[src/rtl/elevator_scheduler.sv]
// elevator_scheduler: SCAN-order car sequencer.
// Holds pending requests, moves the car floor by floor and runs the door dwell.
module elevator_scheduler #(
  parameter int NUM_FLOORS    = 8,
  parameter int TRAVEL_CYCLES = 4,
  parameter int DOOR_CYCLES   = 6
) (
  input  logic                  clk,
  input  logic                  rst,
  input  logic                  req_valid,
  input  logic [15:0]           req_floor,
  output logic                  req_ready,
  output logic                  req_err,
  output logic [15:0]           current_floor,
  output logic [15:0]           nextfloor,
  output logic                  up,
  output logic                  down,
  output logic                  door_open,
  output logic                  arrived,
  output logic [NUM_FLOORS-1:0] pending
);

  localparam int NF = NUM_FLOORS;

  localparam logic [1:0] S_IDLE = 2'd0;
  localparam logic [1:0] S_MOVE = 2'd1;
  localparam logic [1:0] S_DOOR = 2'd2;

  localparam logic [15:0] NF_W    = 16'(NUM_FLOORS);
  localparam logic [15:0] TRV_LD  = 16'(TRAVEL_CYCLES - 1);
  localparam logic [15:0] DOOR_LD = 16'(DOOR_CYCLES - 1);

  typedef logic [NF-1:0] mask_t;

  function automatic mask_t onehot(input logic [15:0] f);
    mask_t m;
    m = '0;
    for (int i = 0; i < NF; i++) m[i] = (16'(i) == f);
    return m;
  endfunction

  function automatic mask_t above(input logic [15:0] f);
    mask_t m;
    m = '0;
    for (int i = 0; i < NF; i++) m[i] = (16'(i) > f);
    return m;
  endfunction

  function automatic mask_t below(input logic [15:0] f);
    mask_t m;
    m = '0;
    for (int i = 0; i < NF; i++) m[i] = (16'(i) < f);
    return m;
  endfunction

  function automatic logic [15:0] lowest(input mask_t m);
    logic [15:0] r;
    r = '0;
    for (int i = NF - 1; i >= 0; i--) if (m[i]) r = 16'(i);
    return r;
  endfunction

  function automatic logic [15:0] highest(input mask_t m);
    logic [15:0] r;
    r = '0;
    for (int i = 0; i < NF; i++) if (m[i]) r = 16'(i);
    return r;
  endfunction

  // any request strictly beyond floor f in direction d (1 = up)
  function automatic logic ahead(input mask_t p,
                                 input logic [15:0] f,
                                 input logic d);
    return d ? |(p & above(f)) : |(p & below(f));
  endfunction

  logic [1:0]  state_q, state_d;
  logic        dir_q, dir_d;
  logic [15:0] cf_q, cf_d;
  logic [15:0] nf_q, nf_d;
  mask_t       pend_q, pend_d;
  logic [15:0] trav_q, trav_d;
  logic [15:0] door_q, door_d;
  logic        arr_q, arr_d;
  logic        err_q, err_d;

  logic        req_ok;
  logic        door_hit;
  mask_t       set_m;
  mask_t       clr_m;
  mask_t       up_set;
  mask_t       dn_set;
  logic [15:0] step_f;

  assign req_ready     = !rst;
  assign req_err       = err_q;
  assign current_floor = cf_q;
  assign nextfloor     = nf_q;
  assign up            = (state_q == S_MOVE) && dir_q;
  assign down          = (state_q == S_MOVE) && !dir_q;
  assign door_open     = (state_q == S_DOOR);
  assign arrived       = arr_q;
  assign pending       = pend_q;

  // nearest pending floor, preferring the travel direction
  always_comb begin
    up_set = pend_q & above(cf_q);
    dn_set = pend_q & below(cf_q);
    nf_d   = cf_q;
    if (dir_q) begin
      if (|up_set)      nf_d = lowest(up_set);
      else if (|dn_set) nf_d = highest(dn_set);
    end else begin
      if (|dn_set)      nf_d = highest(dn_set);
      else if (|up_set) nf_d = lowest(up_set);
    end
  end

  // car sequencing and request bookkeeping
  always_comb begin
    state_d  = state_q;
    dir_d    = dir_q;
    cf_d     = cf_q;
    trav_d   = trav_q;
    door_d   = door_q;
    arr_d    = 1'b0;
    clr_m    = '0;
    step_f   = dir_q ? cf_q + 16'd1 : cf_q - 16'd1;
    req_ok   = req_valid && (req_floor < NF_W);
    door_hit = req_valid && (state_q == S_DOOR)
               && (req_floor == cf_q);
    err_d    = req_valid && !req_ok;
    set_m    = (req_ok && !door_hit) ? onehot(req_floor) : '0;

    unique case (state_q)
      S_IDLE: begin
        if (|(pend_q & onehot(cf_q))) begin
          clr_m   = onehot(cf_q);
          arr_d   = 1'b1;
          state_d = S_DOOR;
          door_d  = DOOR_LD;
        end else if (ahead(pend_q, cf_q, dir_q)) begin
          state_d = S_MOVE;
          trav_d  = TRV_LD;
        end else if (ahead(pend_q, cf_q, !dir_q)) begin
          dir_d   = !dir_q;
          state_d = S_MOVE;
          trav_d  = TRV_LD;
        end
      end
      S_MOVE: begin
        if (trav_q == 16'd0) begin
          cf_d   = step_f;
          trav_d = TRV_LD;
          if (|(pend_q & onehot(step_f))) begin
            clr_m   = onehot(step_f);
            arr_d   = 1'b1;
            state_d = S_DOOR;
            door_d  = DOOR_LD;
          end else if (!ahead(pend_q, step_f, dir_q)) begin
            state_d = S_IDLE;
          end
        end else begin
          trav_d = trav_q - 16'd1;
        end
      end
      S_DOOR: begin
        if (door_hit) begin
          door_d = DOOR_LD;
        end else if (door_q == 16'd0) begin
          state_d = S_IDLE;
        end else begin
          door_d = door_q - 16'd1;
        end
      end
      default: begin
        state_d = S_IDLE;
      end
    endcase

    pend_d = (pend_q | set_m) & ~clr_m;
  end

  // state registers; reset puts the car back at floor 0, heading up
  always_ff @(posedge clk) begin
    if (rst) begin
      state_q <= S_IDLE;
      dir_q   <= 1'b1;
      cf_q    <= '0;
      nf_q    <= '0;
      pend_q  <= '0;
      trav_q  <= '0;
      door_q  <= '0;
      arr_q   <= 1'b0;
      err_q   <= 1'b0;
    end else begin
      state_q <= state_d;
      dir_q   <= dir_d;
      cf_q    <= cf_d;
      nf_q    <= nf_d;
      pend_q  <= pend_d;
      trav_q  <= trav_d;
      door_q  <= door_d;
      arr_q   <= arr_d;
      err_q   <= err_d;
    end
  end

endmodule

[config.mk]
export PLATFORM = asap7
export DESIGN_NAME = elevator_scheduler
export DESIGN_NICKNAME = d
export VERILOG_FILES = /design/src/rtl/elevator_scheduler.sv
export SDC_FILE = /design/constraint.sdc
export NUM_CORES = 1
export LEC_CHECK = 0
export ABC_AREA = 0
export BUFFER_PORTS_ARGS = -buffer_cell BUFx2_ASAP7_75t_R
export CORE_MARGIN = 1
export CORE_UTILIZATION = 35
export CORNER = BC
export DETAILED_ROUTE_END_ITERATION = 7
export PLACE_DENSITY_LB_ADDON = 0.12
export SYNTH_ARGS = -nofsm -noshare
export SYNTH_HDL_FRONTEND = slang
export SYNTH_SLANG_ARGS = --single-unit
export TNS_END_PERCENT = 10
[constraint.sdc]
# times in ps, capacitances in fF
create_clock -name clk -period 1090 [get_ports clk]
set_input_delay 54.5 -clock clk [delete_from_list [all_inputs] [get_ports clk]]
set_output_delay 54.5 -clock clk [all_outputs]
set_load 0.5 [all_outputs]
==> results.yml, run 1 <==
clock_tree:
  cts_root_buf: "BUFx4_ASAP7_75t_R"
  number_of_buffers_added_by_the_clock_tree_synthesis_step: 9
  clock_tree_from_tritoncts: "built"
  cts.repair.resized: 0
  clock_path_buffers: 2
  cts.htree.levels: 3
  worst_skew_pair.late_latency_ps: 50
  clk_pin_slew_worst_paths_ps: 22
  cts.repair_timing.setup_buffer_count: 0
  post_cts_hold_buffer_count: 0
  clock_sinks: 77
sta:
  final_hold_viols: 0
  timing.final.max_slew_violations: 0
  timing_worst_slew_pin_value_ps: 230.6
  achievable-frequency_mhz: 2237
  clock-skew-final_ps: 4.241
  grt_setup_unrepaired: "no"
  final_period_minus_worst_setup_slack_ps: 447.1
  hold_slack_ps: 14.32
  timing.max_slew.rel_slack: 0.2795
  least_setup_slack_across_all_paths_after_layout_ps: 643.0
  period_share: 0.4101
  fin_tns_setup_ps: 0
  setup-violations-final: 0
power:
  power_frac_clock: 0.129
  p_comb_frac: 0.605
  leakage_nw: 64.03
  switching_share: 0.4717
  total_net_switching_power_mw: 0.2934
  power.density_nw_per_um2: 6629
  power_report.internal_total_mw: 0.3285
  irDropWorstVdd_uv: 1838
  sequential_group_share_of_total_power: 0.265
run_status:
  run_status: "finished, final reports clean"
routing:
  detailroute.wirelength.m3_mm: 1.109
  drt-m2-wl_um: 907
  drt-initial-drc-count: 137
  drt_pass1_iterations: 4
  detail_route.wirelength_mm: 2.246
  wl_m4_um: 147
  vias_per_cell: 7.913
  drc: 0
  route.vias.total: 7003
  drt-wirelength-per-cell_um: 2.538
  ant_nets: 0
cells_and_area:
  post_route_cells_drive_above_1_share: 0.3290
  multi_input_comb_area_um2: 57.94
  regArea_um2: 22.45
  diodes: 0
  fill_cells: 1264
  final_nets: 783
  syn_to_final_growth_pct: 7.106
grt:
  globalRouteTotalUtil: 0.08369
  global_route.overflow_total: 0
  grt_pass1_wl_mm: 3.433
  grt_start_max_net_pins: 42
  grt_pass1_vias: 6566
worst_hold_path:
  holdPathStages: 2
  holdPathEnd: "req_err"
  hold_class: "in -> reg"
  holdCritStartpoint: "req_valid"
yosys:
  synth_fp_nets: 756
  syn-cell-area_um2: 87.61
  synthFlopType: "DFFHQNx1_ASAP7_75t_R"
  synth.most_common_cell: "DFFHQNx1_ASAP7_75t_R"
  synth_area_per_cell_um2: 0.1189
  synth_area_leaders: "DFFHQNx1_ASAP7_75t_R, NAND2x1_ASAP7_75t_R, XNOR2x2_ASAP7_75t_R"
  synthesis.instances: 737
  yosys-top-cells-count: "DFFHQNx1_ASAP7_75t_R, INVx1_ASAP7_75t_R, NAND2x1_ASAP7_75t_R, AND3x1_ASAP7_75t_R, BUFx2_ASAP7_75t_R"
  seq_cells_post_synth: 77
  ys.warnings.count: 1
  postSynth.asyncResetShare: 0
  netlist.top_cell.by_area: "DFFHQNx1_ASAP7_75t_R"
  post_synth_num_cell_types: 35
  synth_largest_type_area_fraction: 0.2563
  seq_area_frac_synth: 0.2563
worst_setup_path:
  worst-endpoint-arrival_ps: 497
  critical_path.endpoint_type: "flip-flop"
  cp_max_fo: 29
  worst_ep_required_time_ps: 1140
  worst_setup_path_start_kind: "flip-flop"
  reg2regPathDepth: 10
  reg2reg_capture_point: "door_q[10]"
  timing.reg2reg.setup_slack_ps: 643
  worst_r2r_startpoint: "current_floor[0]"
  critical_path_class: "reg -> reg"
die:
  boundaryPins: 65
  initial_utilization: 0.3548
  number_of_standard_cell_rows_in_the_floorplan: 58
  die-height_um: 17.82
  die-area_um2: 317.6
  core_area_um2: 246.9
  fp.dieW_um: 17.82
run:
  cap_viol_max_count: 0
placement:
  gpl.final_weighted_congestion: 0.5862
  port_buffer_count: 64
  preCtsSetupSlack_ps: 640.5
  dpl.hpwl_mm: 1.640
-- flip-flops by register name, summed over array words and instances (netlist names) --
register,flops
arrived,1
current_floor,16
dir_q,1
door_q,16
nextfloor,16
pending,8
req_err,1
state_q,2
trav_q,16
-- cell type report --
type,count,share of cell area
Clock buffer,11,0.01523
Multi-Input combinational cell,537,0.6175
Sequential cell,77,0.2393
Timing Repair Buffer,64,0.04972
Clock inverter,5,0.007303
Inverter,75,0.03496
Tap cell,116,0.03605
-- worst max-delay path, stage by stage, from the launching register on --
cell and delay, ps:
DFFHQNx1_ASAP7_75t_R 104, OR4x1_ASAP7_75t_R 57, OR5x1_ASAP7_75t_R 47, AO21x1_ASAP7_75t_R 25, AO211x2_ASAP7_75t_R 18, OR5x1_ASAP7_75t_R 46
OR5x1_ASAP7_75t_R 38, AND5x1_ASAP7_75t_R 24, AO21x2_ASAP7_75t_R 25, AO21x2_ASAP7_75t_R 26, OA221x2_ASAP7_75t_R 28
-- through the flow --
stage,cells,util,area (um^2),total power [mW]
2_1_floorplan,737,-,87.61,0.5031
3_3_place_gp,869,0.3715,91.72,0.5420
3_5_place_dp,869,0.3715,91.72,0.5429
4_1_cts,885,0.3800,93.84,0.6213
5_1_grt,885,0.3800,93.84,0.6433
6_report,885,0.3800,93.84,0.6220
-- worst max-delay path by stage --
stage | startpoint | endpoint | depth (start not counted) | slack [ps]
floorplan | current_floor[6] | door_q[10] | 11 | 730
global placement | current_floor[0] | door_q[10] | 10 | 643
detailed placement | current_floor[0] | door_q[10] | 10 | 641
CTS | current_floor[0] | door_q[8] | 10 | 646
global route | current_floor[0] | door_q[7] | 10 | 631
finish | current_floor[0] | door_q[10] | 10 | 643
-- cell usage in the layout (no fill, tap or decap), drive strengths merged, types with 7 or more instances in the layout --
cell type and n:
DFFHQN 77, AOI211 13, AND2 39, AND4 25
OA211 36, BUF 75, AO21 39, OAI21 18
AOI21 26, OR3 29, AO221 7, AND3 43
OR2 19, AND5 13, NAND3 7, NOR2 35
XNOR2 28, OA21 34, OR4 19, INV 79
NAND2 61, OR5 14
-- power groups by stage --
stage                     Clock (mW)  Sequential [mW]  Combinational (mW)
after global routing          0.0849            0.167               0.392
after CTS                     0.0821            0.165               0.374
after global placement             0            0.169               0.373
final                         0.0803            0.165               0.377
after floorplan                    0            0.143               0.360
after detailed placement           0            0.169               0.373
-- routing by layer --
metal | global-route usage | part of all wire | vias up
M2 | 0.1926 | 0.40 | 3868
M7 | 0 | 0 | -
M4 | 0.01821 | 0.065 | 78
M6 | 0 | 0 | 0
M1 | - | - | 2695
M3 | 0.1714 | 0.49 | 360
M5 | 0.02400 | 0.037 | 2
-- kinds of logic (layout without fill, tap and decap cells) --
group | after synthesis | after routing | share of synthesized area
AND/OR/NAND/NOR | 308 | 308 | 0.3330
AO/OA/AOI/OAI | 201 | 201 | 0.2771
flip-flops | 77 | 77 | 0.2563
XOR/XNOR | 28 | 28 | 0.05126
buffers and inverters | 123 | 155 | 0.08238
Power figures use the tool's default switching activity.
==> inputs of run 2 (changes only) <==
==> constraint.sdc (replaced) <==
# times in ps, capacitances in fF
create_clock -name clk -period 410 [get_ports clk]
set_input_delay 20.5 -clock clk [delete_from_list [all_inputs] [get_ports clk]]
set_output_delay 20.5 -clock clk [all_outputs]
set_load 0.5 [all_outputs]
==> results.yml, run 2 (same netlist as run 1, synthesis figures left out) <==
clock_tree:
  worst_skew_pair.late_latency_ps: 50
  clock_path_buffers: 2
  number_of_buffers_added_by_the_clock_tree_synthesis_step: 9
  cts_root_buf: "BUFx4_ASAP7_75t_R"
  cts.htree.levels: 3
  cts.repair_timing.setup_buffer_count: 0
  clock_sinks: 77
  clock_tree_from_tritoncts: "built"
  clk_pin_slew_worst_paths_ps: 21
worst_setup_path:
  timing.reg2reg.setup_slack_ps: 35
  reg2regPathDepth: 9
  worst-endpoint-arrival_ps: 412
  worst_ep_required_time_ps: 447
  critical_path.endpoint_type: "flip-flop"
  cp_max_fo: 16
  critical_path_class: "reg -> reg"
  worst_setup_path_start_kind: "flip-flop"
power:
  sequential_group_share_of_total_power: 0.223
  power_frac_clock: 0.144
  p_comb_frac: 0.634
  irDropWorstVdd_uv: 5173
  total_net_switching_power_mw: 0.7846
  leakage_nw: 67.83
  switching_share: 0.4603
  power.density_nw_per_um2: 17680
  power_report.internal_total_mw: 0.9200
sta:
  clock-skew-final_ps: 3.289
  timing_worst_slew_pin_value_ps: 174.7
  setup-violations-final: 0
  period_share: 0.9150
  final_hold_viols: 0
  timing.max_slew.rel_slack: 0.4539
  timing.final.max_slew_violations: 0
  grt_setup_unrepaired: "no"
  fin_tns_setup_ps: 0
  achievable-frequency_mhz: 2666
  final_period_minus_worst_setup_slack_ps: 375.2
  hold_slack_ps: 4.732
worst_hold_path:
  holdPathStages: 4
  hold_class: "in -> reg"
cells_and_area:
  post_route_cells_drive_above_1_share: 0.3501
  fill_cells: 1277
  syn_to_final_growth_pct: 10.09
  multi_input_comb_area_um2: 57.94
  layout.cells.most_common_list: "DFFHQNx1_ASAP7_75t_R, INVx1_ASAP7_75t_R, BUFx2_ASAP7_75t_R"
  finalInstanceArea_um2: 96.45
  diodes: 0
  final_common_cell: "DFFHQNx1_ASAP7_75t_R"
  regArea_um2: 22.45
  final_nets: 808
routing:
  vias_per_cell: 7.948
  drt-initial-drc-count: 172
  route.vias.total: 7233
  ant_nets: 0
  detail_route.wirelength_mm: 2.289
  drt-wirelength-per-cell_um: 2.515
  drc: 0
  drt_pass1_iterations: 4
placement:
  port_buffer_count: 64
  dpl_cell_area_um2: 93.79
  gpl.final_weighted_congestion: 0.6236
  dpl.hpwl_mm: 1.746
run_status:
  run_status: "finished, final reports clean"
die:
  initial_utilization: 0.3548
  boundaryPins: 65
  die-area_um2: 317.6
  fp.dieW_um: 17.82
  die-height_um: 17.82
  number_of_standard_cell_rows_in_the_floorplan: 58
  core_area_um2: 246.9
run:
  cap_viol_max_count: 0
grt:
  grt_pass1_vias: 6601
  globalRouteTotalUtil: 0.08569
  grt_start_max_net_pins: 30
  global_route.overflow_total: 0
  grt_pass1_wl_mm: 3.478
[run 2: cell type report]
cell class	count	share of cell area
Clock buffer	12	0.01980
Clock inverter	4	0.006198
Inverter	75	0.03401
Multi-Input combinational cell	537	0.6008
Sequential cell	77	0.2328
Tap cell	116	0.03507
Timing Repair Buffer	89	0.07135
[run 2: critical path: stages, from the launching register on]
cell and delay [ps]:
DFFHQNx1_ASAP7_75t_R 59, AND4x1_ASAP7_75t_R 46, AND4x1_ASAP7_75t_R 56, AO31x2_ASAP7_75t_R 30
OA22x2_ASAP7_75t_R 23, AND3x1_ASAP7_75t_R 33, AO21x1_ASAP7_75t_R 21, AOI21x1_ASAP7_75t_R 30
OA211x2_ASAP7_75t_R 44, AOI211x1_ASAP7_75t_R 11
[run 2: final timing paths]
| path | end | start |
|---|---|---|
| worst max-delay path | trav_q[9] | current_floor[11] |
| worst min-delay path | req_err | req_valid |
| worst max register to register | trav_q[9] | current_floor[11] |
| worst min register to register | door_q[4] | door_q[4] |
[run 2: power by group through the flow]
| stage | sequential [mW] | clock [mW] | combinational (mW) |
|---|---|---|---|
| 2_1_floorplan | 0.379 | 0 | 0.958 |
| 3_3_place_gp | 0.391 | 0 | 1.07 |
| 3_5_place_dp | 0.392 | 0 | 1.07 |
| 4_1_cts | 0.380 | 0.249 | 1.07 |
| 5_1_grt | 0.382 | 0.258 | 1.12 |
| 6_report | 0.379 | 0.245 | 1.08 |
[run 2: metal layers]
layer	global-route usage	vias to the layer above	routed length [um]
M4	0.02285	82	164
M5	0.02160	3	72
M7	0	-	0
M6	0	0	0
M1	-	2745	-
M3	0.1772	405	1140
M2	0.1937	3998	910
[run 2: metrics by stage]
step	utilization	setup slack, ps	total power [mW]	instances
finish	0.3906	34.85	1.705	910
floorplan	-	49.91	1.337	737
global route	0.3906	21.79	1.761	910
CTS	0.3906	37.90	1.703	910
detailed placement	0.3798	35.09	1.463	892
global placement	0.3798	39.08	1.462	892
[run 2: repair_timing]
item                                   CTS  global route
setup endpoints to repair                0             0
endpoints found under the hold margin    1             0
resized for setup                        0             0
hold buffers                             2             0
==> inputs of run 3 (changes only) <==
--- a/config.mk
+++ b/config.mk
@@ -8,7 +8,7 @@
 export ABC_AREA = 0
 export BUFFER_PORTS_ARGS = -buffer_cell BUFx2_ASAP7_75t_R
 export CORE_MARGIN = 1
-export CORE_UTILIZATION = 35
+export CORE_UTILIZATION = 40
 export CORNER = BC
 export DETAILED_ROUTE_END_ITERATION = 7
 export PLACE_DENSITY_LB_ADDON = 0.12
==> results.yml, run 3 (same netlist as run 1, synthesis figures left out) <==
run_status:
  run_status: "finished, final reports clean"
power:
  power.density_nw_per_um2: 17790
  sequential_group_share_of_total_power: 0.222
  leakage_nw: 68.20
  power_frac_clock: 0.149
  p_comb_frac: 0.629
  switching_share: 0.4564
  total_net_switching_power_mw: 0.7829
  power_report.internal_total_mw: 0.9325
  irDropWorstVdd_uv: 4288
routing:
  route.vias.total: 7118
  detailroute.wirelength.m3_mm: 1.110
  drt-initial-drc-count: 144
  detail_route.wirelength_mm: 2.214
  drc: 0
  drt_pass1_iterations: 4
  ant_nets: 0
  vias_per_cell: 7.883
  drt-wirelength-per-cell_um: 2.452
  wl_m4_um: 171
  drt-m2-wl_um: 859
die:
  core_area_um2: 214.9
  number_of_standard_cell_rows_in_the_floorplan: 54
  die-height_um: 16.80
  initial_utilization: 0.4076
  fp.dieW_um: 16.80
  die-area_um2: 282.2
  boundaryPins: 65
grt:
  grt_pass1_vias: 6534
  globalRouteTotalUtil: 0.09393
  grt_pass1_wl_mm: 3.398
  global_route.overflow_total: 0
  grt_start_max_net_pins: 27
placement:
  gpl.final_weighted_congestion: 0.6207
  port_buffer_count: 64
  dpl.hpwl_mm: 1.680
  preCtsSetupSlack_ps: 34.20
sta:
  clock-skew-final_ps: 3.737
  timing.final.max_slew_violations: 0
  timing_worst_slew_pin_value_ps: 128.6
  least_setup_slack_across_all_paths_after_layout_ps: 32.15
  period_share: 0.9216
  hold_slack_ps: 4.535
  setup-violations-final: 0
  achievable-frequency_mhz: 2647
  fin_tns_setup_ps: 0
  grt_setup_unrepaired: "no"
  timing.max_slew.rel_slack: 0.5980
  final_period_minus_worst_setup_slack_ps: 377.9
  final_hold_viols: 0
clock_tree:
  cts.htree.levels: 3
  clk_pin_slew_worst_paths_ps: 21
  clock_path_buffers: 2
  clock_tree_from_tritoncts: "built"
  number_of_buffers_added_by_the_clock_tree_synthesis_step: 9
  cts.repair_timing.setup_buffer_count: 0
  worst_skew_pair.late_latency_ps: 49
  cts_root_buf: "BUFx4_ASAP7_75t_R"
  clock_sinks: 77
cells_and_area:
  syn_to_final_growth_pct: 10.09
  post_route_cells_drive_above_1_share: 0.3509
  layout.cells.most_common_list: "DFFHQNx1_ASAP7_75t_R, INVx1_ASAP7_75t_R, BUFx2_ASAP7_75t_R"
  fill_cells: 1122
  final_common_cell: "DFFHQNx1_ASAP7_75t_R"
  diodes: 0
  final_nets: 809
worst_setup_path:
  cp_top_family: "simple AND/OR/NAND/NOR gates"
  worst-endpoint-arrival_ps: 415
  crit_path_cell_trace: "BUFx3 > NAND3x1 > OA21x2 > OR3x1 > AOI211x1 > NAND2x1 > OR4x1 > AND5x1 > AOI211x1 > OR3x1 > AOI21x1"
  worst_ep_required_time_ps: 447
  reg2regPathDepth: 11
  worst_setup_path_start_kind: "flip-flop"
  cpPeakStageDelay_ps: 48
  cp.depth: 11
  cp_max_fo: 26
  critical_path.endpoint_type: "flip-flop"
  critical-path-slowest-cell: "DFFHQNx1_ASAP7_75t_R"
  critical_path_class: "reg -> reg"
  worstPathBufferInverterCount: 1
worst_hold_path:
  hold_class: "in -> reg"
  holdPathStages: 4
run:
  cap_viol_max_count: 0
[run 3: cell types whose count changed in the layout (fill, tap and decap cells not counted)]
cell	before	now
BUFx12_ASAP7_75t_R	0	1
BUFx4f_ASAP7_75t_R	1	0
BUFx6f_ASAP7_75t_R	1	2
CKINVDCx5p33_ASAP7_75t_R	0	1
CKINVDCx6p67_ASAP7_75t_R	1	0
[run 3: area by class of cell]
| cell class | count | area (um^2) | share of cell area |
|---|---|---|---|
| clock buffers | 12 | 2.027 | 0.02101 |
| clock inverters | 4 | 0.5686 | 0.005896 |
| inverters | 75 | 3.281 | 0.03401 |
| multi-input cells | 537 | 57.94 | 0.6008 |
| flip-flops and latches | 77 | 22.45 | 0.2328 |
| well taps | 108 | 3.149 | 0.03265 |
| repair buffers | 90 | 7.028 | 0.07286 |
[run 3: path summary, 6_finish.rpt]
| path | slack, ps | start | to |
|---|---|---|---|
| worst max-delay path | 32 | current_floor[0] | door_q[7] |
| worst min-delay path | 5 | req_valid | req_err |
| worst max register to register | 32 | current_floor[0] | door_q[7] |
| worst min register to register | 45 | door_q[4] | door_q[4] |
[run 3: per-stage QoR]
| step | area (um^2) | instances | utilization | total power, mW |
|---|---|---|---|---|
| finish | 96.45 | 903 | 0.4487 | 1.715 |
| detailed placement | 93.71 | 885 | 0.4360 | 1.460 |
| CTS | 96.45 | 903 | 0.4487 | 1.712 |
| floorplan | 87.61 | 737 | - | 1.337 |
| global route | 96.45 | 903 | 0.4487 | 1.768 |
| global placement | 93.71 | 885 | 0.4360 | 1.458 |
[run 3: routing by layer]
layer  vias up  track usage  share of wire
M7           -            0              0
M6           0            0              0
M5           0      0.02362          0.033
M4          71      0.02058          0.077
M3         369       0.1953           0.50
M2        3931       0.2147           0.39
M1        2747            -              -
[run 3: power by group through the flow]
stage	Clock, mW	Sequential (mW)	Combinational, mW
floorplan	0	0.379	0.958
global placement	0	0.392	1.07
detailed placement	0	0.393	1.07
CTS	0.260	0.381	1.07
global route	0.267	0.383	1.12
finish	0.256	0.380	1.08
[run 3: timing repair]
| item | CTS | global route |
|---|---|---|
| hold endpoints to repair | 1 | 0 |
| hold buffers | 2 | 0 |
| setup endpoints to repair | 0 | 0 |
| gates resized for setup | 0 | 0 |
[run 3: worst register-to-register path, stage delays in order, from the launching register on]
cell	delay, ps
DFFHQNx1_ASAP7_75t_R	48
BUFx3_ASAP7_75t_R	35
NAND3x1_ASAP7_75t_R	36
OA21x2_ASAP7_75t_R	26
OR3x1_ASAP7_75t_R	18
AOI211x1_ASAP7_75t_R	30
NAND2x1_ASAP7_75t_R	29
OR4x1_ASAP7_75t_R	21
AND5x1_ASAP7_75t_R	36
AOI211x1_ASAP7_75t_R	42
OR3x1_ASAP7_75t_R	36
AOI21x1_ASAP7_75t_R	9
